The PDK used here is ASAP7 with modified .lib files: the timing, capacitance and power values were changed, while the .lef, .gds and wire RC files are unchanged. All results below are for the modified .lib, and differ from what the original PDK gives.

**src/rtl/expr_pipe_acc.sv**
```systemverilog
// Three-stage valid/ready pipeline evaluating the SEED-mixing expression on a stream,
// with per-item mode selecting constant, plain, accumulate or folded output.
module expr_pipe_acc #(
  parameter int unsigned IN_W  = 4,
  parameter int unsigned OUT_W = 19,
  parameter int unsigned SEED  = 13
) (
  input  logic              clk,
  input  logic              rst,
  input  logic              in_valid,
  output logic              in_ready,
  input  logic [IN_W-1:0]   input_data,
  input  logic [1:0]        mode,
  input  logic              acc_clr,
  output logic              out_valid,
  input  logic              out_ready,
  output logic [OUT_W-1:0]  output_data,
  output logic [15:0]       count,
  output logic              busy
);

  localparam int unsigned     CNT_W      = 16;
  localparam logic [OUT_W-1:0] SEED_W    = OUT_W'(SEED);
  localparam logic [1:0]      MODE_CONST = 2'd0;
  localparam logic [1:0]      MODE_PLAIN = 2'd1;
  localparam logic [1:0]      MODE_ACC   = 2'd2;
  localparam logic [1:0]      MODE_FOLD  = 2'd3;

  logic              adv;
  logic [OUT_W-1:0]  x_ext;
  logic [OUT_W-1:0]  a_c;
  logic [OUT_W-1:0]  b_c;
  logic [OUT_W-1:0]  acc_base_c;
  logic [OUT_W-1:0]  sum_c;
  logic [OUT_W-1:0]  res_c;
  logic              acc_load_c;

  logic              s1_v;
  logic [OUT_W-1:0]  s1_a;
  logic [OUT_W-1:0]  s1_x;
  logic [1:0]        s1_mode;
  logic              s2_v;
  logic [OUT_W-1:0]  s2_b;
  logic [1:0]        s2_mode;
  logic [OUT_W-1:0]  acc;

  // Whole pipe stalls only when a held result is not being taken.
  assign adv      = !(out_valid && !out_ready);
  assign in_ready = adv;
  assign busy     = s1_v | s2_v | out_valid;

  assign x_ext = OUT_W'(input_data);
  assign a_c   = ((SEED_W & x_ext) ^ SEED_W) | x_ext;
  assign b_c   = s1_a * SEED_W + s1_a - s1_x;

  // A clear in the same cycle as an accumulate load discards the old total.
  assign acc_base_c = acc_clr ? '0 : acc;
  assign sum_c      = acc_base_c + s2_b;
  assign acc_load_c = adv && s2_v && (s2_mode == MODE_ACC);

  always_comb begin
    res_c = s2_b;
    case (s2_mode)
      MODE_CONST: res_c = SEED_W;
      MODE_PLAIN: res_c = s2_b;
      MODE_ACC:   res_c = sum_c;
      MODE_FOLD:  res_c = s2_b ^ (s2_b >> 3);
      default:    res_c = s2_b;
    endcase
  end

  always_ff @(posedge clk) begin
    if (rst) begin
      s1_v        <= 1'b0;
      s1_a        <= '0;
      s1_x        <= '0;
      s1_mode     <= MODE_CONST;
      s2_v        <= 1'b0;
      s2_b        <= '0;
      s2_mode     <= MODE_CONST;
      out_valid   <= 1'b0;
      output_data <= '0;
      acc         <= '0;
      count       <= '0;
    end else begin
      if (adv) begin
        s1_v    <= in_valid;
        s1_a    <= a_c;
        s1_x    <= x_ext;
        s1_mode <= mode;
        s2_v    <= s1_v;
        s2_b    <= b_c;
        s2_mode <= s1_mode;
        out_valid <= s2_v;
        if (s2_v) output_data <= res_c;
      end
      if (acc_load_c) acc <= sum_c;
      else if (acc_clr) acc <= '0;
      if (out_valid && out_ready && (count != {CNT_W{1'b1}}))
        count <= count + CNT_W'(1);
    end
  end

endmodule

```
**config.mk**
```make
export PLATFORM = asap7
export DESIGN_NAME = expr_pipe_acc
export DESIGN_NICKNAME = d
export VERILOG_FILES = /design/src/rtl/expr_pipe_acc.sv
export SDC_FILE = /design/constraint.sdc
export NUM_CORES = 1
export LEC_CHECK = 0
export ABC_CLOCK_PERIOD_IN_PS = 660
export BUFFER_PORTS_ARGS = -buffer_cell BUFx4_ASAP7_75t_R
export CAP_MARGIN = 0
export CORE_MARGIN = 1
export CORE_UTILIZATION = 59
export CORNER = TC
export DETAILED_ROUTE_END_ITERATION = 8
export GPL_ROUTABILITY_DRIVEN = 1
export PLACE_DENSITY = 0.8
export SLEW_MARGIN = 15
export SYNTH_ARGS = -nofsm -noshare
export SYNTH_HDL_FRONTEND = slang
export SYNTH_SLANG_ARGS = --single-unit
export TC_NLDM_LIB_FILES = /design/modified/asap7sc7p5t_AO_RVT_TT_nldm_211120.lib /design/modified/asap7sc7p5t_INVBUF_RVT_TT_nldm_220122.lib /design/modified/asap7sc7p5t_OA_RVT_TT_nldm_211120.lib /design/modified/asap7sc7p5t_SIMPLE_RVT_TT_nldm_211120.lib /design/modified/asap7sc7p5t_SEQ_RVT_TT_nldm_220123.lib
```
**constraint.sdc**
```tcl
# times in ps, capacitances in fF
create_clock -name clk -period 660 [get_ports clk]
set_clock_uncertainty 10 [all_clocks]
set_input_delay 66 -clock clk [delete_from_list [all_inputs] [get_ports clk]]
set_output_delay 66 -clock clk [all_outputs]
set_load 5 [all_outputs]
```
**asap7_excerpts/config.mk**
```make
# Excerpt of asap7/config.mk
# The design's config.mk overrides what is set with ?=.
export DONT_USE_CELLS          = *x1p*_ASAP7* *xp*_ASAP7*
export DONT_USE_CELLS          += SDF* ICG*
export IO_PLACER_H             ?= M4
export IO_PLACER_V             ?= M5
export PLACE_DENSITY ?= 0.60
export MIN_ROUTING_LAYER       ?= M2
export MIN_CLK_ROUTING_LAYER   ?= M4
export MAX_ROUTING_LAYER       ?= M7
```
**asap7_excerpts/tech.lef**
```lef
# Excerpt of asap7/lef/asap7_tech_1x_201209.lef
LAYER M2
  TYPE ROUTING ;
  DIRECTION HORIZONTAL ;
  WIDTH 0.018 ;
  PITCH 0.045 0.036 ;
END M2
LAYER M3
  TYPE ROUTING ;
  DIRECTION VERTICAL ;
  PITCH 0.036 ;
  WIDTH 0.018 ;
END M3
LAYER M4
  TYPE ROUTING ;
  DIRECTION HORIZONTAL ;
  PITCH 0.048 ;
  WIDTH 0.024 ;
END M4
LAYER M5
  TYPE ROUTING ;
  DIRECTION VERTICAL ;
  PITCH 0.048 ;
  WIDTH 0.024 ;
END M5
LAYER M6
  TYPE ROUTING ;
  DIRECTION HORIZONTAL ;
  PITCH 0.064 ;
  WIDTH 0.032 ;
END M6
LAYER M7
  TYPE ROUTING ;
  DIRECTION VERTICAL ;
  PITCH 0.064 ;
  WIDTH 0.032 ;
  TYPE ROUTING ;
  DIRECTION VERTICAL ;
END M7
# Excerpt of asap7/lef/asap7sc7p5t_28_R_1x_220121a.lef
SITE asap7sc7p5t
  CLASS CORE ;
  SIZE 0.054 BY 0.270 ;
END asap7sc7p5t
```
**asap7_excerpts/setRC.tcl**
```tcl
# Excerpt of asap7/setRC.tcl
# Resistance in kohm and capacitance in fF, per um of wire. Final timing uses extracted values instead.
set_layer_rc -layer M2 -resistance 4.62311E-02 -capacitance 1.84542E-01
set_layer_rc -layer M3 -resistance 3.63251E-02 -capacitance 1.53955E-01
set_layer_rc -layer M4 -resistance 2.03083E-02 -capacitance 1.89434E-01
set_layer_rc -layer M5 -resistance 1.93005E-02 -capacitance 1.71593E-01
set_layer_rc -layer M6 -resistance 1.18619E-02 -capacitance 1.76146E-01
set_layer_rc -layer M7 -resistance 1.25311E-02 -capacitance 1.47030E-01
set_wire_rc -signal -resistance 3.23151E-02 -capacitance 1.73323E-01
set_wire_rc -clock -resistance 5.13971E-02 -capacitance 1.44549E-01
```
**asap7_excerpts/modified/cells.lib**
```liberty
/* modified .lib: these are not the original PDK's values */
/* Excerpt of the modified library that the flow read. Cells: for some kinds of gate, the type with
   the most total area after synthesis (run 1). It also covers part of the worst setup path after
   synthesis (run 1). Some of that path's arcs have their delay table, with only the index points
   near the path's slews and loads. Where several tables fit an arc's edges, the slowest sets its
   delay; tables that set no delay on this path are left out. Further tables are examples, with
   their first few index points only. Units and nominal conditions, the same in each file, are given
   once. Everything else is left out. */
/* /design/modified/asap7sc7p5t_AO_RVT_TT_nldm_211120.lib (modified) */
library (asap7sc7p5t_AO_RVT_TT_nldm_211120) {
  delay_model : table_lookup;
  capacitive_load_unit (1,ff);
  leakage_power_unit : "1pW";
  time_unit : "1ps";
  voltage_unit : "1V";
  input_threshold_pct_fall : 50;
  input_threshold_pct_rise : 50;
  nom_voltage : 0.7;
  output_threshold_pct_fall : 50;
  output_threshold_pct_rise : 50;
  slew_lower_threshold_pct_fall : 10;
  slew_lower_threshold_pct_rise : 10;
  slew_upper_threshold_pct_fall : 90;
  slew_upper_threshold_pct_rise : 90;
  lu_table_template (delay_template_7x7_x1) {
    variable_1 : input_net_transition;
    variable_2 : total_output_net_capacitance;
  }
  cell (AO21x1_ASAP7_75t_R) {
    area : 0.08748;
    leakage_power () {
      value : 111.626;
    }
    pin (Y) {
      direction : output;
      function : "(A1 * A2) + (B)";
      timing () {
        related_pin : "A1";
        timing_sense : positive_unate;
        timing_type : combinational;
        cell_rise (delay_template_7x7_x1) {
          index_1 ("5, 10, 20");
          index_2 ("0.72, 1.44");
          values ( \
            "10.9385, 13.0855", \
            "11.6654, 13.8113", \
            "13.0005, 15.1486" \
          );
        }
      }
    }
    pin (A1) {
      direction : input;
      capacitance : 0.761754;
    }
    pin (A2) {
      direction : input;
      capacitance : 0.780927;
    }
    pin (B) {
      direction : input;
      capacitance : 0.78191;
    }
  }
}
/* /design/modified/asap7sc7p5t_INVBUF_RVT_TT_nldm_220122.lib (modified) */
library (asap7sc7p5t_INVBUF_RVT_TT_nldm_211120) {
  lu_table_template (delay_template_7x7_x1) {
    variable_1 : input_net_transition;
    variable_2 : total_output_net_capacitance;
  }
  cell (BUFx2_ASAP7_75t_R) {
    area : 0.0729;
    leakage_power () {
      value : 107.777;
    }
    pin (Y) {
      direction : output;
      function : "A";
      timing () {
        related_pin : "A";
        timing_sense : positive_unate;
        timing_type : combinational;
        cell_rise (delay_template_7x7_x1) {
          index_1 ("5, 10, 20");
          index_2 ("1.44, 2.88, 5.76");
          values ( \
            "16.7963, 20.0848, 26.0107", \
            "18.5594, 21.7788, 27.8133", \
            "21.7635, 25.0047, 30.9044" \
          );
        }
      }
    }
    pin (A) {
      direction : input;
      capacitance : 0.694563;
    }
  }
  cell (INVx1_ASAP7_75t_R) {
    area : 0.04374;
    leakage_power () {
      value : 32.23;
    }
    pin (Y) {
      direction : output;
      function : "!A";
      timing () {
        related_pin : "A";
        timing_sense : negative_unate;
        timing_type : combinational;
        cell_rise (delay_template_7x7_x1) {
          index_1 ("5, 10");
          index_2 ("0.72, 1.44");
          values ( \
            "6.76901, 9.64443", \
            "8.52537, 11.3836" \
          );
        }
      }
    }
    pin (A) {
      direction : input;
      capacitance : 0.818305;
    }
  }
}
/* /design/modified/asap7sc7p5t_OA_RVT_TT_nldm_211120.lib (modified) */
library (asap7sc7p5t_OA_RVT_TT_nldm_211120) {
  lu_table_template (delay_template_7x7_x1) {
    variable_1 : input_net_transition;
    variable_2 : total_output_net_capacitance;
  }
  cell (OA211x2_ASAP7_75t_R) {
    area : 0.11664;
    leakage_power () {
      value : 153.693;
    }
    pin (Y) {
      direction : output;
      function : "(A1 * B * C) + (A2 * B * C)";
      timing () {
        related_pin : "A2";
        timing_sense : positive_unate;
        timing_type : combinational;
        cell_rise (delay_template_7x7_x1) {
          index_1 ("10, 20");
          index_2 ("1.44, 2.88");
          values ( \
            "32.3323, 37.2977", \
            "35.9887, 40.9914" \
          );
        }
      }
    }
    pin (A1) {
      direction : input;
      capacitance : 0.605234;
    }
    pin (A2) {
      direction : input;
      capacitance : 0.640966;
    }
    pin (B) {
      direction : input;
      capacitance : 0.488327;
    }
    pin (C) {
      direction : input;
      capacitance : 0.501523;
    }
  }
}
/* /design/modified/asap7sc7p5t_SIMPLE_RVT_TT_nldm_211120.lib (modified) */
library (asap7sc7p5t_SIMPLE_RVT_TT_nldm_211120) {
  lu_table_template (delay_template_7x7_x1) {
    variable_1 : input_net_transition;
    variable_2 : total_output_net_capacitance;
  }
  power_lut_template (power_template_7x7_x1) {
    variable_1 : input_transition_time;
    variable_2 : total_output_net_capacitance;
  }
  cell (AND2x2_ASAP7_75t_R) {
    area : 0.08748;
    pin (Y) {
      direction : output;
      function : "(A * B)";
      timing () {
        related_pin : "A";
        timing_sense : positive_unate;
        timing_type : combinational;
        cell_fall (delay_template_7x7_x1) {
          index_1 ("5, 10, 20, 40");
          index_2 ("1.44, 2.88, 5.76");
          values ( \
            "15.7936, 18.2679, 22.4691", \
            "17.1628, 19.7134, 23.8542", \
            "20.0815, 22.5399, 26.7087", \
            "25.3276, 27.8567, 32.0666" \
          );
        }
      }
    }
    pin (A) {
      direction : input;
      capacitance : 0.599324;
    }
    pin (B) {
      direction : input;
      capacitance : 0.652639;
    }
  }
  cell (AND3x1_ASAP7_75t_R) {
    area : 0.08748;
    leakage_power () {
      value : 53.4028;
    }
    pin (Y) {
      direction : output;
      function : "(A * B * C)";
    }
    pin (A) {
      direction : input;
      capacitance : 0.731296;
    }
    pin (B) {
      direction : input;
      capacitance : 0.685739;
    }
    pin (C) {
      direction : input;
      capacitance : 0.68484;
    }
  }
  cell (FAx1_ASAP7_75t_R) {
    area : 0.20412;
    pin (CON) {
      direction : output;
      function : "(!A * !B) + (!A * !CI) + (!B * !CI)";
    }
    pin (SN) {
      direction : output;
      function : "(A * B * !CI) + (A * !B * CI) + (!A * B * CI) + (!A * !B * !CI)";
      timing () {
        related_pin : "B";
        timing_sense : non_unate;
        timing_type : combinational;
        cell_fall (delay_template_7x7_x1) {
          index_1 ("80, 160");
          index_2 ("5.76, 11.52, 23.04");
          values ( \
            "110.037, 185.455, 336.305", \
            "128.401, 203.67, 354.167" \
          );
        }
      }
    }
    pin (A) {
      direction : input;
      capacitance : 2.24716;
    }
    pin (B) {
      direction : input;
      capacitance : 2.45595;
    }
    pin (CI) {
      direction : input;
      capacitance : 1.83819;
    }
  }
  cell (MAJx2_ASAP7_75t_R) {
    area : 0.13122;
    leakage_power () {
      value : 110.119;
    }
    pin (Y) {
      direction : output;
      function : "(A * B) + (A * C) + (B * C)";
    }
    pin (A) {
      direction : input;
      capacitance : 0.73507;
    }
    pin (B) {
      direction : input;
      capacitance : 1.38708;
    }
    pin (C) {
      direction : input;
      capacitance : 1.17958;
    }
  }
  cell (NAND2x1_ASAP7_75t_R) {
    area : 0.08748;
    leakage_power () {
      value : 57.4784;
    }
    pin (Y) {
      direction : output;
      function : "(!A) + (!B)";
      timing () {
        related_pin : "A";
        timing_sense : negative_unate;
        timing_type : combinational;
        cell_rise (delay_template_7x7_x1) {
          index_1 ("5, 10");
          index_2 ("0.72, 1.44, 2.88");
          values ( \
            "10.7922, 13.875, 19.8877", \
            "12.5762, 15.7602, 21.7528" \
          );
        }
      }
      internal_power () {
        related_pin : "B";
        rise_power (power_template_7x7_x1) {
          index_1 ("5, 10, 20");
          index_2 ("0.72, 1.44");
          values ( \
            "0.174506, 0.181447", \
            "0.16764, 0.173079", \
            "0.160849, 0.164987" \
          );
        }
      }
    }
    pin (A) {
      direction : input;
      capacitance : 0.940674;
    }
    pin (B) {
      direction : input;
      capacitance : 0.940814;
    }
  }
  cell (NOR2x1_ASAP7_75t_R) {
    area : 0.08748;
    leakage_power () {
      value : 39.3901;
    }
    pin (Y) {
      direction : output;
      function : "(!A * !B)";
      timing () {
        related_pin : "A";
        timing_sense : negative_unate;
        timing_type : combinational;
        cell_rise (delay_template_7x7_x1) {
          index_1 ("5, 10");
          index_2 ("0.72, 1.44, 2.88");
          values ( \
            "8.54645, 11.13, 16.2197", \
            "9.93105, 12.535, 17.6512" \
          );
        }
      }
    }
    pin (A) {
      direction : input;
      capacitance : 1.24169;
    }
    pin (B) {
      direction : input;
      capacitance : 1.2613;
    }
  }
  cell (OR3x1_ASAP7_75t_R) {
    area : 0.08748;
    leakage_power () {
      value : 55.3204;
    }
    pin (Y) {
      direction : output;
      function : "(A) + (B) + (C)";
      timing () {
        related_pin : "C";
        timing_sense : positive_unate;
        timing_type : combinational;
        cell_fall (delay_template_7x7_x1) {
          index_1 ("10, 20, 40");
          index_2 ("0.72, 1.44");
          values ( \
            "33.1444, 37.2447", \
            "35.5252, 39.6199", \
            "39.7295, 43.8645" \
          );
        }
      }
    }
    pin (A) {
      direction : input;
      capacitance : 0.621084;
    }
    pin (B) {
      direction : input;
      capacitance : 0.580715;
    }
    pin (C) {
      direction : input;
      capacitance : 0.581015;
    }
  }
  cell (XNOR2x2_ASAP7_75t_R) {
    area : 0.16038;
    leakage_power () {
      value : 139.557;
    }
    pin (Y) {
      direction : output;
      function : "(A * B) + (!A * !B)";
      timing () {
        related_pin : "A";
        timing_sense : negative_unate;
        timing_type : combinational;
        when : "!B";
        cell_rise (delay_template_7x7_x1) {
          index_1 ("5, 10, 20");
          index_2 ("1.44, 2.88");
          values ( \
            "31.8271, 35.4769", \
            "33.3036, 36.9437", \
            "36.0908, 39.727" \
          );
        }
      }
      internal_power () {
        related_pin : "B";
        when : "!A";
        rise_power (power_template_7x7_x1) {
          index_1 ("5, 10");
          index_2 ("1.44, 2.88, 5.76");
          values ( \
            "0.357474, 0.363196, 0.368819", \
            "0.354584, 0.360069, 0.365485" \
          );
        }
      }
    }
    pin (A) {
      direction : input;
      capacitance : 0.953202;
    }
    pin (B) {
      direction : input;
      capacitance : 0.921541;
    }
  }
  cell (XOR2x2_ASAP7_75t_R) {
    area : 0.16038;
    pin (Y) {
      direction : output;
      function : "(A * !B) + (!A * B)";
      timing () {
        related_pin : "B";
        timing_sense : positive_unate;
        timing_type : combinational;
        when : "!A";
        cell_fall (delay_template_7x7_x1) {
          index_1 ("40, 80, 160");
          index_2 ("1.44, 2.88");
          values ( \
            "38.7204, 42.7149", \
            "47.155, 51.3685", \
            "59.7218, 64.2243" \
          );
        }
      }
    }
    pin (A) {
      direction : input;
      capacitance : 0.90242;
    }
    pin (B) {
      direction : input;
      capacitance : 0.95259;
    }
  }
}
/* /design/modified/asap7sc7p5t_SEQ_RVT_TT_nldm_220123.lib (modified) */
library (asap7sc7p5t_SEQ_RVT_TT_nldm_220123) {
  lu_table_template (delay_template_7x7) {
    variable_1 : input_net_transition;
    variable_2 : total_output_net_capacitance;
  }
  power_lut_template (passive_power_template_7x1) {
    variable_1 : input_transition_time;
  }
  cell (DFFHQNx1_ASAP7_75t_R) {
    area : 0.2916;
    leakage_power () {
      value : 119.463;
    }
    pin (QN) {
      direction : output;
      function : "IQN";
      timing () {
        related_pin : "CLK";
        timing_sense : non_unate;
        timing_type : rising_edge;
        cell_rise (delay_template_7x7) {
          index_1 ("5, 10");
          index_2 ("5.76, 11.52, 23.04");
          values ( \
            "83.9529, 111.133, 163.632", \
            "85.9436, 113.124, 165.618" \
          );
        }
      }
    }
    pin (CLK) {
      direction : input;
      capacitance : 0.50322;
      internal_power () {
        when : "(!D * !QN)";
        fall_power (passive_power_template_7x1) {
          index_1 ("5, 10");
          values ( \
            "0.539407, 0.536181" \
          );
        }
      }
    }
    pin (D) {
      direction : input;
      capacitance : 0.592351;
    }
    ff (IQN,IQNN) {
      clocked_on : "CLK";
      next_state : "!D";
    }
  }
}
```
Results with the modified .lib:
After elaboration in Yosys (flattened, before gate mapping):

Index checks and enable logic that the tools add are counted.

* reduce and logical (&&, ||, !) cells: 9
* bitwise operators: 6
* $mul: 1
* muxes and demuxes: 3
* $add $sub $neg: 4
* eq/ne operators: 4

Operators by type and width (count)
* $pmux 19 s4: 1
* $add 19x19->19: 2
* $mux 19: 2
* $mul 19x4->19 const B: 1
* $sub 19x4->19: 1
* $xor 19x16->19: 1
* $add 16x1->16 const B: 1
* $ne 16x16->1 const B: 1
* $logic_and 1x1->1: 5
* $eq 2x2->1 const B: 2
* $or 4x4->4: 1
* $not 3->3: 1
* $eq 2x1->1 const B: 1
* $logic_not 1->1: 2
* $logic_not 2->1: 1
* $or 1x1->1: 2
* $reduce_and 2->1: 1
* $not 1->1: 1

* output and inout bits: 38
* word-level logic and storage cells: 38
* register bits after elaboration: 103

Logic depth before layout (Yosys ltp):

Gate-level depths: netlist (run 1).

* word-level depth: 6
* depth in mapped cells: 10
* depth with buffers taken out: 8

Worst setup path before layout (run 1):

OpenSTA, ideal clock, no wires.

* kind: register -> register
* start point: register s1_x[1]
* end point: register s2_b[5]
* path buffers: 0
* stages on the path, launching flop included: 7
* period minus slack after synthesis: 390.8 ps
* path slack: 269.2 ps
* arrival: 357.2 ps
* required time: 626.4 ps
* cell sequence: DFFHQNx1 FAx1 XOR2x2 OR3x1 AND2x2 XNOR2x2 OA211x2

* longest elaborated chain between the ends: 1

Ends and longest elaborated chain
* start, declared: RTL line 40 `logic [OUT_W-1:0] s1_x;`
* start signal, assigned: RTL line 89 `s1_x <= x_ext;`
* $sub 19x4->19: RTL line 54 `assign b_c = s1_a * SEED_W + s1_a - s1_x;`
* end signal, assigned: RTL line 79 `s2_b <= '0;`
* end signal, assigned: RTL line 92 `s2_b <= b_c;`
* end, declared: RTL line 43 `logic [OUT_W-1:0] s2_b;`

Every way passes these cells.
A chain may end at the register's enable or synchronous reset.

Final worst setup path (run 1):

* start point: register s2_mode[1]
* end point: register acc[15]

* longest elaborated chain between the ends: 3

Ends and longest elaborated chain
* start, declared: RTL line 44 `logic [1:0] s2_mode;`
* start signal, assigned: RTL line 93 `s2_mode <= s1_mode;`
* $eq 2x2->1: RTL line 59 `assign acc_load_c = adv && s2_v && (s2_mode == MODE_ACC);`
* $logic_and 1x1->1: RTL line 59
* $mux 19: RTL line 97 `if (acc_load_c) acc <= sum_c;`
* end signal, assigned: RTL line 97
* end, declared: RTL line 45 `logic [OUT_W-1:0] acc;`

Every way passes these cells.

Use of the excerpt's cells after synthesis (run 1):

Cells by type
* DFFHQNx1: count 75, area of all instances 21.870 um^2
* XNOR2x2: count 44, area of all instances 7.057 um^2
* NAND2x1: count 57, area of all instances 4.986 um^2
* NOR2x1: count 54, area of all instances 4.724 um^2
* OA211x2: count 35, area of all instances 4.082 um^2
* AO21x1: count 43, area of all instances 3.762 um^2
* BUFx2: count 40, area of all instances 2.916 um^2
* INVx1: count 66, area of all instances 2.887 um^2
* OR3x1: count 33, area of all instances 2.887 um^2
* AND3x1: count 30, area of all instances 2.624 um^2
* AND2x2: count 19, area of all instances 1.662 um^2
* XOR2x2: count 8, area of all instances 1.283 um^2
* MAJx2: count 4, area of all instances 0.525 um^2
* FAx1: count 2, area of all instances 0.408 um^2
* other types (24): count 159, area of all instances 18.867 um^2
* total: count 669, area of all instances 80.540 um^2

Worst setup path after synthesis (run 1), arc by arc:

OpenSTA, ideal clock, no wires.

* kind: register -> register
* launch clock arrival: 0.0 ps

Arcs
* DFFHQNx1: arc CLK -> QN, edge in and out rise -> rise, input transition 0.0 ps, load capacitance 6.89 fF, arc delay 87.3 ps
* FAx1: arc B -> SN, edge in and out rise -> fall, input transition 80.7 ps, load capacitance 5.85 fF, arc delay 111.4 ps
* XOR2x2: arc B -> Y, edge in and out fall -> fall, input transition 83.4 ps, load capacitance 0.58 fF, arc delay 45.2 ps
* OR3x1: arc C -> Y, edge in and out fall -> fall, input transition 11.8 ps, load capacitance 0.58 fF, arc delay 32.8 ps
* AND2x2: arc A -> Y, edge in and out fall -> fall, input transition 13.0 ps, load capacitance 2.40 fF, arc delay 19.7 ps
* XNOR2x2: arc A -> Y, edge in and out fall -> rise, input transition 10.4 ps, load capacitance 0.64 fF, arc delay 31.4 ps
* OA211x2: arc A2 -> Y, edge in and out rise -> rise, input transition 10.1 ps, load capacitance 0.59 fF, arc delay 29.4 ps

* arrival: 357.2 ps
* required time: 626.4 ps
* path slack: 269.2 ps

Results with the modified .lib:
==> results.json, run 1 <==
{
  "outcome": "finished, final reports clean",
  "reg2reg_to": "acc[15]",
  "criticalPathCategory": "flop to flop",
  "postSynthCellCount": 669,
  "vias_per_cell": 7.566,
  "synth-seq-cells": 75,
  "ioPinCount": 49,
  "async_flop_share_pct": 0,
  "hpwlAfterDp_mm": 1.146,
  "rsz0062_at_grt": "false",
  "nFillCells": 703,
  "routed_wl_mm": 1.632,
  "cts_buffers": 9,
  "gp_routability_congestion": 0.5507,
  "cp.arrival_ps": 508,
  "die_area_um2": 187.2,
  "die_w_um": 13.68,
  "relSlewSlack_pct": 38.46,
  "cts_tree": "done",
  "diodes": 0,
  "hold_class": "input port to flop",
  "h-tree-depth": 3,
  "cp-start-kind": "flop",
  "fin_nets": 701,
  "hold_viol_final": 0,
  "synth.area.top_cells": "DFFHQNx1 27%, XNOR2x2 8.8%, NAND2x1 6.2%",
  "cts_setup_buffers": 0,
  "startpoint": "s2_mode[1]",
  "synth_area_um2": 80.54,
  "ctsHoldBuffers": 0,
  "finalPower_uw": 305.5,
  "reg2reg_from": "s2_mode[1]",
  "yosysMostFrequentCell": "DFFHQNx1",
  "wl_per_cell_um": 2.100,
  "crit_path_frequent_cell": "OR3x1",
  "yosysUniqueCellTypes": 38,
  "fin_setup_tns_ps": 0,
  "worst-r2r-cell-count": 6,
  "yosysSeqAreaShare_pct": 27.15,
  "grt_pass1_vias": 5463,
  "worst_pin_slew_ps": 196.9,
  "clk_pin_slew_ps": 25,
  "syn2layout_area_growth_pct": 7.368,
  "cts_root_buf": "BUFx4",
  "synth_commonest_cells": "75 x DFFHQNx1, 66 x INVx1, 57 x NAND2x1, 54 x NOR2x1, 44 x XNOR2x2",
  "finalCriticalPeriod_ps": 456.2,
  "synth_top_area_share_pct": 27.15,
  "grt_pass1_wl_mm": 2.617,
  "p_switching_uw": 109.6,
  "critPathRequiredTime_ps": 712,
  "max_stage_delay_ps": 123,
  "clock_latency_ps": 66,
  "hold_depth": 2,
  "synth_ff_type": "DFFHQNx1",
  "crit_fanout": 18,
  "core_um2": 131.7,
  "grt_max_degree": 50,
  "avgSynthCellArea_um2": 0.1204,
  "period_share_pct": 69.12,
  "power_density_mw_per_mm2": 3533,
  "p_seq_share_pct": 47.8,
  "first_pass_iters": 4,
  "antenna_left": 0,
  "endpoint_kind": "flop",
  "overflow": 0,
  "clkSinkCount": 75,
  "die_y_um": 13.68,
  "synthesis.nets": 682,
  "synth.largest_area_cell": "DFFHQNx1",
  "start_util_pct": 61.17,
  "internal_power_uw": 195.9,
  "cts.path.max_buffers": 2,
  "cts-resized-gates": 0,
  "drc": 0,
  "dr_total_vias": 5879,
  "detail_route.iter0.violations": 95,
  "leakagePower_uw": 0.05667,
  "power_frac_clock_pct": 27.4,
  "port_buffers": 48,
  "r2r_slack_ps": 204,
  "crit_end": "acc[15]",
  "layout-drive-gt1-share_pct": 35.35,
  "switching_share_pct": 35.86,
  "grt.total_usage_pct": 10.53,
  "yosys_warnings": 1,
  "peakVddDrop_v": 0.001738,
  "p_comb_share_pct": 24.8,
  "drv_slew": 0,
  "rows": 42,
  "setup_viol": 0,
  "clock.fmax_mhz": 2192,
  "cp_cell_sequence": "INVx1 > AND2x2 > NAND2x1 > OR3x1 > NOR2x1 > OR3x1",
  "slowest_stage": "DFFHQNx1",
  "drv_cap": 0
}
-- per-stage QoR --
stage	hold WS (ps)	util, %	setup slack (ps)	area [µm²]	std cells
floorplan	49.82	-	269.2	80.54	669
global placement	51.35	64.54	179.4	84.97	761
detailed placement	51.86	64.54	172.3	84.97	761
CTS	29.19	65.68	209.6	86.47	777
global route	26.92	65.68	190.7	86.47	777
finish	30.87	65.68	203.8	86.47	777
-- flip-flops by register name, indices dropped and copies added (netlist names) --
signal	count
acc	19
output_data	19
count	16
s2_b	9
s1_x	4
s1_mode	2
s2_mode	2
out_valid	1
s1_a	1
s1_v	1
s2_v	1
-- worst max-delay path: cells and delay by family (launching register included) --
family / cells / cell delay [ps]
buffers and inverters: 1 / 64
flip-flops: 1 / 123
AND/OR/NAND/NOR: 5 / 247
-- power groups by stage --
| stage | clock network (µW) | logic [µW] | registers [µW] |
|---|---|---|---|
| 5_1_grt | 88.1 | 78.8 | 147 |
| 3_3_place_gp | 0 | 74.4 | 151 |
| 2_1_floorplan | 0 | 73.3 | 143 |
| 6_report | 83.6 | 75.7 | 146 |
| 4_1_cts | 84.6 | 75.6 | 146 |
| 3_5_place_dp | 0 | 75.4 | 151 |
-- worst min-delay path by stage --
stage	end	startpoint	slack [ps]
after global routing	s1_x[3]	input_data[3]	27
after floorplan	output_data[12]	output_data[12]	50
after detailed placement	output_data[0]	output_data[0]	52
final	s1_x[3]	input_data[3]	31
after CTS	s1_x[3]	input_data[3]	29
after global placement	output_data[0]	output_data[0]	51
-- layout make-up --
class	count	area [µm²]	share of cell area (%)
flip-flops and latches	75	21.87	25.29
clock inverters	3	0.2187	0.2529
multi-input cells	483	52.43	60.63
well taps	84	2.449	2.833
inverters	66	2.887	3.338
clock buffers	13	1.283	1.484
repair buffers	53	5.336	6.171
-- cell usage in the layout, fill, tap and decap left out, types with 2 or more instances in the layout --
cell	count
DFFHQNx1	75
INVx1	66
OR2x2	23
OA31x2	2
INVx3	3
XOR2x2	8
AOI22x1	2
OAI21x1	22
XNOR2x2	44
NAND2x1	57
AOI211x1	9
OR3x1	33
AO21x1	43
OR4x1	8
NAND3x1	4
AND3x1	30
OA21x2	37
NOR2x1	54
OAI22x1	7
OA211x2	35
MAJx2	4
OR5x1	4
AO32x1	2
AOI21x1	9
AND2x2	19
BUFx4	57
BUFx2	3
AO221x1	4
AND5x1	5
AO22x1	2
FAx1	2
AOI221x1	2
BUFx3	5
AND4x1	6
-- routing by layer --
metal,GRT usage (%),part of all wire [%],routed length [µm],up-vias
M7,0,0,0,-
M4,2.496,8.6,140,52
M5,2.624,2.3,37,0
M1,-,-,-,2320
M3,22.65,52,847,329
M2,23.02,37,606,3178
M6,0,0,0,0
-- cell families after synthesis --
kind of cell    Yosys count  synth area share (%)
simple gates            244                 27.53
compound gates          180                 25.83
buf+inv                 111                 7.748
flops                    75                 27.15
xor+xnor                 53                 10.57
fa+ha+maj                 6                 1.159
No activity file was read; power rests on OpenSTA's default activity.
==> run 2: changes to the inputs <==
--- a/config.mk
+++ b/config.mk
@@ -5,15 +5,15 @@
 export SDC_FILE = /design/constraint.sdc
 export NUM_CORES = 1
 export LEC_CHECK = 0
-export ABC_CLOCK_PERIOD_IN_PS = 660
+export ABC_CLOCK_PERIOD_IN_PS = 411
 export BUFFER_PORTS_ARGS = -buffer_cell BUFx4_ASAP7_75t_R
 export CAP_MARGIN = 0
 export CORE_MARGIN = 1
-export CORE_UTILIZATION = 59
+export CORE_UTILIZATION = 55
 export CORNER = TC
 export DETAILED_ROUTE_END_ITERATION = 8
 export GPL_ROUTABILITY_DRIVEN = 1
-export PLACE_DENSITY = 0.8
+export PLACE_DENSITY = 0.79
 export SLEW_MARGIN = 15
 export SYNTH_ARGS = -nofsm -noshare
 export SYNTH_HDL_FRONTEND = slang
==> constraint.sdc (replaced) <==
# times in ps, capacitances in fF
create_clock -name clk -period 411 [get_ports clk]
set_clock_uncertainty 10 [all_clocks]
set_input_delay 41.1 -clock clk [delete_from_list [all_inputs] [get_ports clk]]
set_output_delay 41.1 -clock clk [all_outputs]
set_load 5 [all_outputs]
Results with the modified .lib:
==> run 2 against run 1 <==
Compared with the run above:
- sequential share of layout area is 1.1 points lower
- first-iteration DRC count up 71%
- clock power grew 99%
- core utilization is 2.5 points lower
- critical path type unchanged
- critical endpoint is now count[12]
- largest power group unchanged
==> results.json, run 2 (same netlist as run 1, synthesis figures left out) <==
{
  "outcome": "finished, final reports clean",
  "port_buffers": 48,
  "overflow": 0,
  "rows": 44,
  "final_common_cell": "DFFHQNx1",
  "cp.arrival_ps": 444,
  "die_w_um": 14.10,
  "routed_wl_mm": 1.704,
  "drv_cap": 0,
  "die_area_um2": 198.8,
  "vias_per_cell": 7.499,
  "hold_depth": 2,
  "final_util_pct": 63.16,
  "p_switching_uw": 186.1,
  "ioPinCount": 49,
  "slowest_stage": "DFFHQNx1",
  "detail_route.iter0.violations": 162,
  "register_area_um2": 21.87,
  "period_share_pct": 97.48,
  "grt_pass1_vias": 5697,
  "hold_class": "input port to flop",
  "most-common-layout-cells": "75 x DFFHQNx1, 66 x INVx1, 57 x NAND2x1, 57 x BUFx4, 54 x NOR2x1",
  "drv_slew": 0,
  "die_y_um": 14.10,
  "clock.fmax_mhz": 2496,
  "placed_area_um2": 88.35,
  "clkSinkCount": 75,
  "power_frac_clock_pct": 31.2,
  "h-tree-depth": 3,
  "multi_input_area_um2": 52.43,
  "r2r_slack_ps": 10,
  "cts_setup_buffers": 0,
  "clock_latency_ps": 68,
  "worst_pin_slew_ps": 171.1,
  "first_pass_iters": 4,
  "gp_routability_congestion": 0.5693,
  "cp_cell_sequence": "OR3x1 > OR4x1 > OR5x1 > OR3x1 > OR2x2 > NAND2x1 > OA211x2",
  "nFillCells": 727,
  "cp-start-kind": "flop",
  "start_util_pct": 56.30,
  "rsz0062_at_grt": "false",
  "clk_pin_slew_ps": 26,
  "hold_viol_final": 0,
  "max_stage_delay_ps": 73,
  "fin_nets": 737,
  "critPathRequiredTime_ps": 454,
  "crit_path_frequent_cell": "OR3x1",
  "whs_ps": 4.428,
  "endpoint_kind": "flop",
  "layout-drive-gt1-share_pct": 38.55,
  "core_um2": 143.1,
  "grt_max_degree": 29,
  "internal_power_uw": 346.9,
  "cts_tree": "done",
  "whs_endpoint": "s1_mode[1]",
  "relSlewSlack_pct": 46.53,
  "final_area_um2": 90.35,
  "cts.path.max_buffers": 2,
  "ctsHoldBuffers": 0,
  "switching_share_pct": 34.91,
  "dr_total_vias": 6127,
  "antenna_left": 0,
  "fin_setup_tns_ps": 0,
  "reg2reg_from": "count[3]",
  "p_comb_share_pct": 26.5,
  "criticalPathCategory": "flop to flop",
  "grt.total_usage_pct": 10.71,
  "cts_buffers": 9,
  "syn2layout_area_growth_pct": 12.18,
  "cts_root_buf": "BUFx4",
  "peakVddDrop_v": 0.002382,
  "power_density_mw_per_mm2": 5901,
  "top_regs": "acc: 19 flops, output_data: 19 flops, count: 16 flops",
  "diodes": 0,
  "grt_pass1_wl_mm": 2.720,
  "wl_per_cell_um": 2.086,
  "leakagePower_uw": 0.06205,
  "worst-r2r-cell-count": 7,
  "finalCriticalPeriod_ps": 400.6,
  "p_seq_share_pct": 42.2,
  "reg2reg_to": "count[12]",
  "min-delay-start": "mode[1]",
  "hpwlAfterDp_mm": 1.287,
  "crit_fanout": 4,
  "setup_viol": 0,
  "drc": 0,
  "cts-resized-gates": 0
}
## run 2: power groups by stage
| stage | Clock, µW | Combinational [µW] | Sequential [µW] |
|---|---|---|---|
| global placement | 0 | 139 | 234 |
| detailed placement | 0 | 141 | 234 |
| CTS | 167 | 141 | 225 |
| floorplan | 0 | 118 | 230 |
| finish | 166 | 141 | 225 |
| global route | 173 | 146 | 226 |
## run 2: metal layers
layer  up-vias  wire, µm  global-route usage (%)
M4          51       149                   3.096
M3         354       929                   24.38
M6           0         0                       0
M1        2391         -                       -
M5           0        42                   2.196
M2        3331       583                   21.62
M7           -         0                       0
## run 2: worst max-delay path, delay by kind of cell (launching register included)
kind	cells	cell delay, ps
flops	1	73
compound gates	1	35
simple gates	6	267
## run 2: how the worst max path moves through the flow
stage	from	endpoint	slack (ps)	cells after the start
after floorplan	s1_x[1]	s2_b[5]	20	6
after global placement	count[3]	count[12]	17	7
after detailed placement	count[3]	count[12]	12	7
after CTS	count[3]	count[12]	12	7
after global routing	count[3]	count[12]	2	7
final	count[3]	count[12]	10	7
## run 2: final cells by class
type,instances,share of cell area (%)
timing repair buffer,89,9.521
multi-input combinational,483,58.03
inverter,66,3.195
sequential,75,24.21
clock inverter,3,0.2421
clock buffer,13,1.969
tap,88,2.840
## run 2: through the flow
stage	instances	power, µW	setup slack [ps]
after detailed placement	801	374.5	12.18
after floorplan	669	348.0	20.17
after CTS	817	532.8	12.07
final	817	533.2	10.37
after global routing	817	545.2	1.804
after global placement	801	372.8	16.87
==> run 3: changes to the inputs <==
--- a/config.mk
+++ b/config.mk
@@ -8,13 +8,14 @@
 export ABC_CLOCK_PERIOD_IN_PS = 411
 export BUFFER_PORTS_ARGS = -buffer_cell BUFx4_ASAP7_75t_R
 export CAP_MARGIN = 0
+export CORE_ASPECT_RATIO = 2
 export CORE_MARGIN = 1
 export CORE_UTILIZATION = 55
 export CORNER = TC
 export DETAILED_ROUTE_END_ITERATION = 8
 export GPL_ROUTABILITY_DRIVEN = 1
 export PLACE_DENSITY = 0.79
-export SLEW_MARGIN = 15
+export SLEW_MARGIN = 10
 export SYNTH_ARGS = -nofsm -noshare
 export SYNTH_HDL_FRONTEND = slang
 export SYNTH_SLANG_ARGS = --single-unit
Results with the modified .lib:
==> run 3 against run 2 <==
Compared with the run above:
- worst hold slack improved by 0.30 ps
- critical path depth unchanged
- cell area increased by 1.1%
- largest cell class unchanged
- critical path type unchanged
==> results.json, run 3 (same netlist as run 1, synthesis figures left out) <==
{
  "outcome": "finished, final reports clean",
  "reg2reg_from": "count[3]",
  "crit_family": "simple AND/OR/NAND/NOR gates",
  "die_y_um": 19.11,
  "ctsHoldBuffers": 0,
  "final_common_cell": "DFFHQNx1",
  "period_share_pct": 97.45,
  "crit_cells": 7,
  "die_w_um": 10.56,
  "final_area_um2": 91.34,
  "diodes": 0,
  "hold_class": "input port to flop",
  "grt_pass1_vias": 5622,
  "routed_wl_mm": 1.545,
  "crit_path_frequent_cell": "OR3x1",
  "h-tree-depth": 3,
  "relSlewSlack_pct": 56.46,
  "finalCriticalPeriod_ps": 400.5,
  "most-common-layout-cells": "75 x DFFHQNx1, 66 x INVx1, 57 x NAND2x1, 57 x BUFx4, 54 x NOR2x1",
  "m4_length_um": 160,
  "leakagePower_uw": 0.06197,
  "critPathRequiredTime_ps": 453,
  "top_regs": "acc: 19 flops, output_data: 19 flops, count: 16 flops",
  "ioPinCount": 49,
  "max_stage_delay_ps": 73,
  "clock_latency_ps": 66,
  "drv_cap": 0,
  "wl_per_cell_um": 1.809,
  "port_buffers": 48,
  "startpoint": "count[3]",
  "setup_viol": 0,
  "hpwlAfterDp_mm": 1.183,
  "power_density_mw_per_mm2": 5684,
  "grt.total_usage_pct": 9.492,
  "rows": 63,
  "drc": 0,
  "gp_routability_congestion": 0.5688,
  "fin_nets": 736,
  "r2r_slack_ps": 10,
  "cts_root_buf": "BUFx4",
  "slowest_stage": "DFFHQNx1",
  "criticalPathCategory": "flop to flop",
  "start_util_pct": 55.85,
  "worst-r2r-cell-count": 7,
  "wl_m3_um": 777,
  "crit_fanout": 4,
  "m2_length_um": 565,
  "grt_pass1_wl_mm": 2.525,
  "detail_route.iter0.violations": 140,
  "peakVddDrop_v": 0.002136,
  "crit_end": "count[12]",
  "clkSinkCount": 75,
  "fin_setup_tns_ps": 0,
  "cp_cell_sequence": "OR3x1 > OR4x1 > OR5x1 > OR3x1 > OR2x2 > NAND2x1 > OA211x2",
  "first_pass_iters": 4,
  "core_um2": 144.2,
  "cts-resized-gates": 0,
  "antenna_left": 0,
  "worst_pin_slew_ps": 139.3,
  "cp.arrival_ps": 443,
  "endpoint_kind": "flop",
  "layout-drive-gt1-share_pct": 38.46,
  "dr_total_vias": 5986,
  "grt_max_degree": 48,
  "die_area_um2": 201.7,
  "cp-start-kind": "flop",
  "finalPower_uw": 519.2,
  "drv_slew": 0,
  "vias_per_cell": 7.009,
  "syn2layout_area_growth_pct": 13.41,
  "cts.path.max_buffers": 2,
  "cts_buffers": 9,
  "cts_setup_buffers": 0,
  "placed_area_um2": 89.49,
  "crit_buf_inv": 0,
  "reg2reg_to": "count[12]",
  "overflow": 0,
  "rsz0062_at_grt": "false",
  "hold_viol_final": 0,
  "clk_pin_slew_ps": 26,
  "clock.fmax_mhz": 2497,
  "cts_tree": "done"
}
-- run 3: changes by cell type in the layout (fill, tap and decap cells not counted), sizes merged --
cell  before  now
BUF      102  101
-- run 3: stage by stage --
step,cells,setup WS (ps),utilization (%),hold WS [ps]
floorplan,669,20.17,-,49.82
detailed placement,838,11.32,62.06,51.69
CTS,854,11.87,63.34,3.149
global placement,838,16.18,62.06,51.41
global route,854,1.091,63.34,1.515
finish,854,10.47,63.34,4.728
-- run 3: report_power, final --
group          switching [µW]  leakage [µW]  total, µW  internal (µW)
Combinational            82.6        0.0515        140           57.2
Clock                    87.5       0.00181        155           67.4
Sequential               10.6       0.00865        224            214
Total                     181        0.0620        519            338
-- run 3: cell type report --
cell class	count	area (µm²)
clock buffer	13	1.604
clock inverter	3	0.2479
fill	807	52.87
inverter	66	2.887
multi-input combinational	483	52.43
sequential	75	21.87
tap	126	3.674
timing repair buffer	88	8.631
-- run 3: worst register-to-register path, stage delays in order (launching register included) --
cell	delay, ps
DFFHQNx1	73
OR3x1	43
OR4x1	56
OR5x1	72
OR3x1	50
OR2x2	35
NAND2x1	12
OA211x2	35
-- run 3: worst min-delay path by stage --
stage | start | end | depth (start not counted)
floorplan | output_data[12] | output_data[12] | 1
global placement | output_data[12] | output_data[12] | 1
detailed placement | output_data[0] | output_data[0] | 1
CTS | input_data[3] | s1_x[3] | 2
global route | input_data[3] | s1_x[3] | 2
finish | mode[1] | s1_mode[1] | 2
-- run 3: routing by layer --
layer	share of wire, %	track usage (%)
M5	2.7	2.489
M3	50	19.70
M2	37	21.49
M4	10	2.343
M6	0	0
M7	0	0
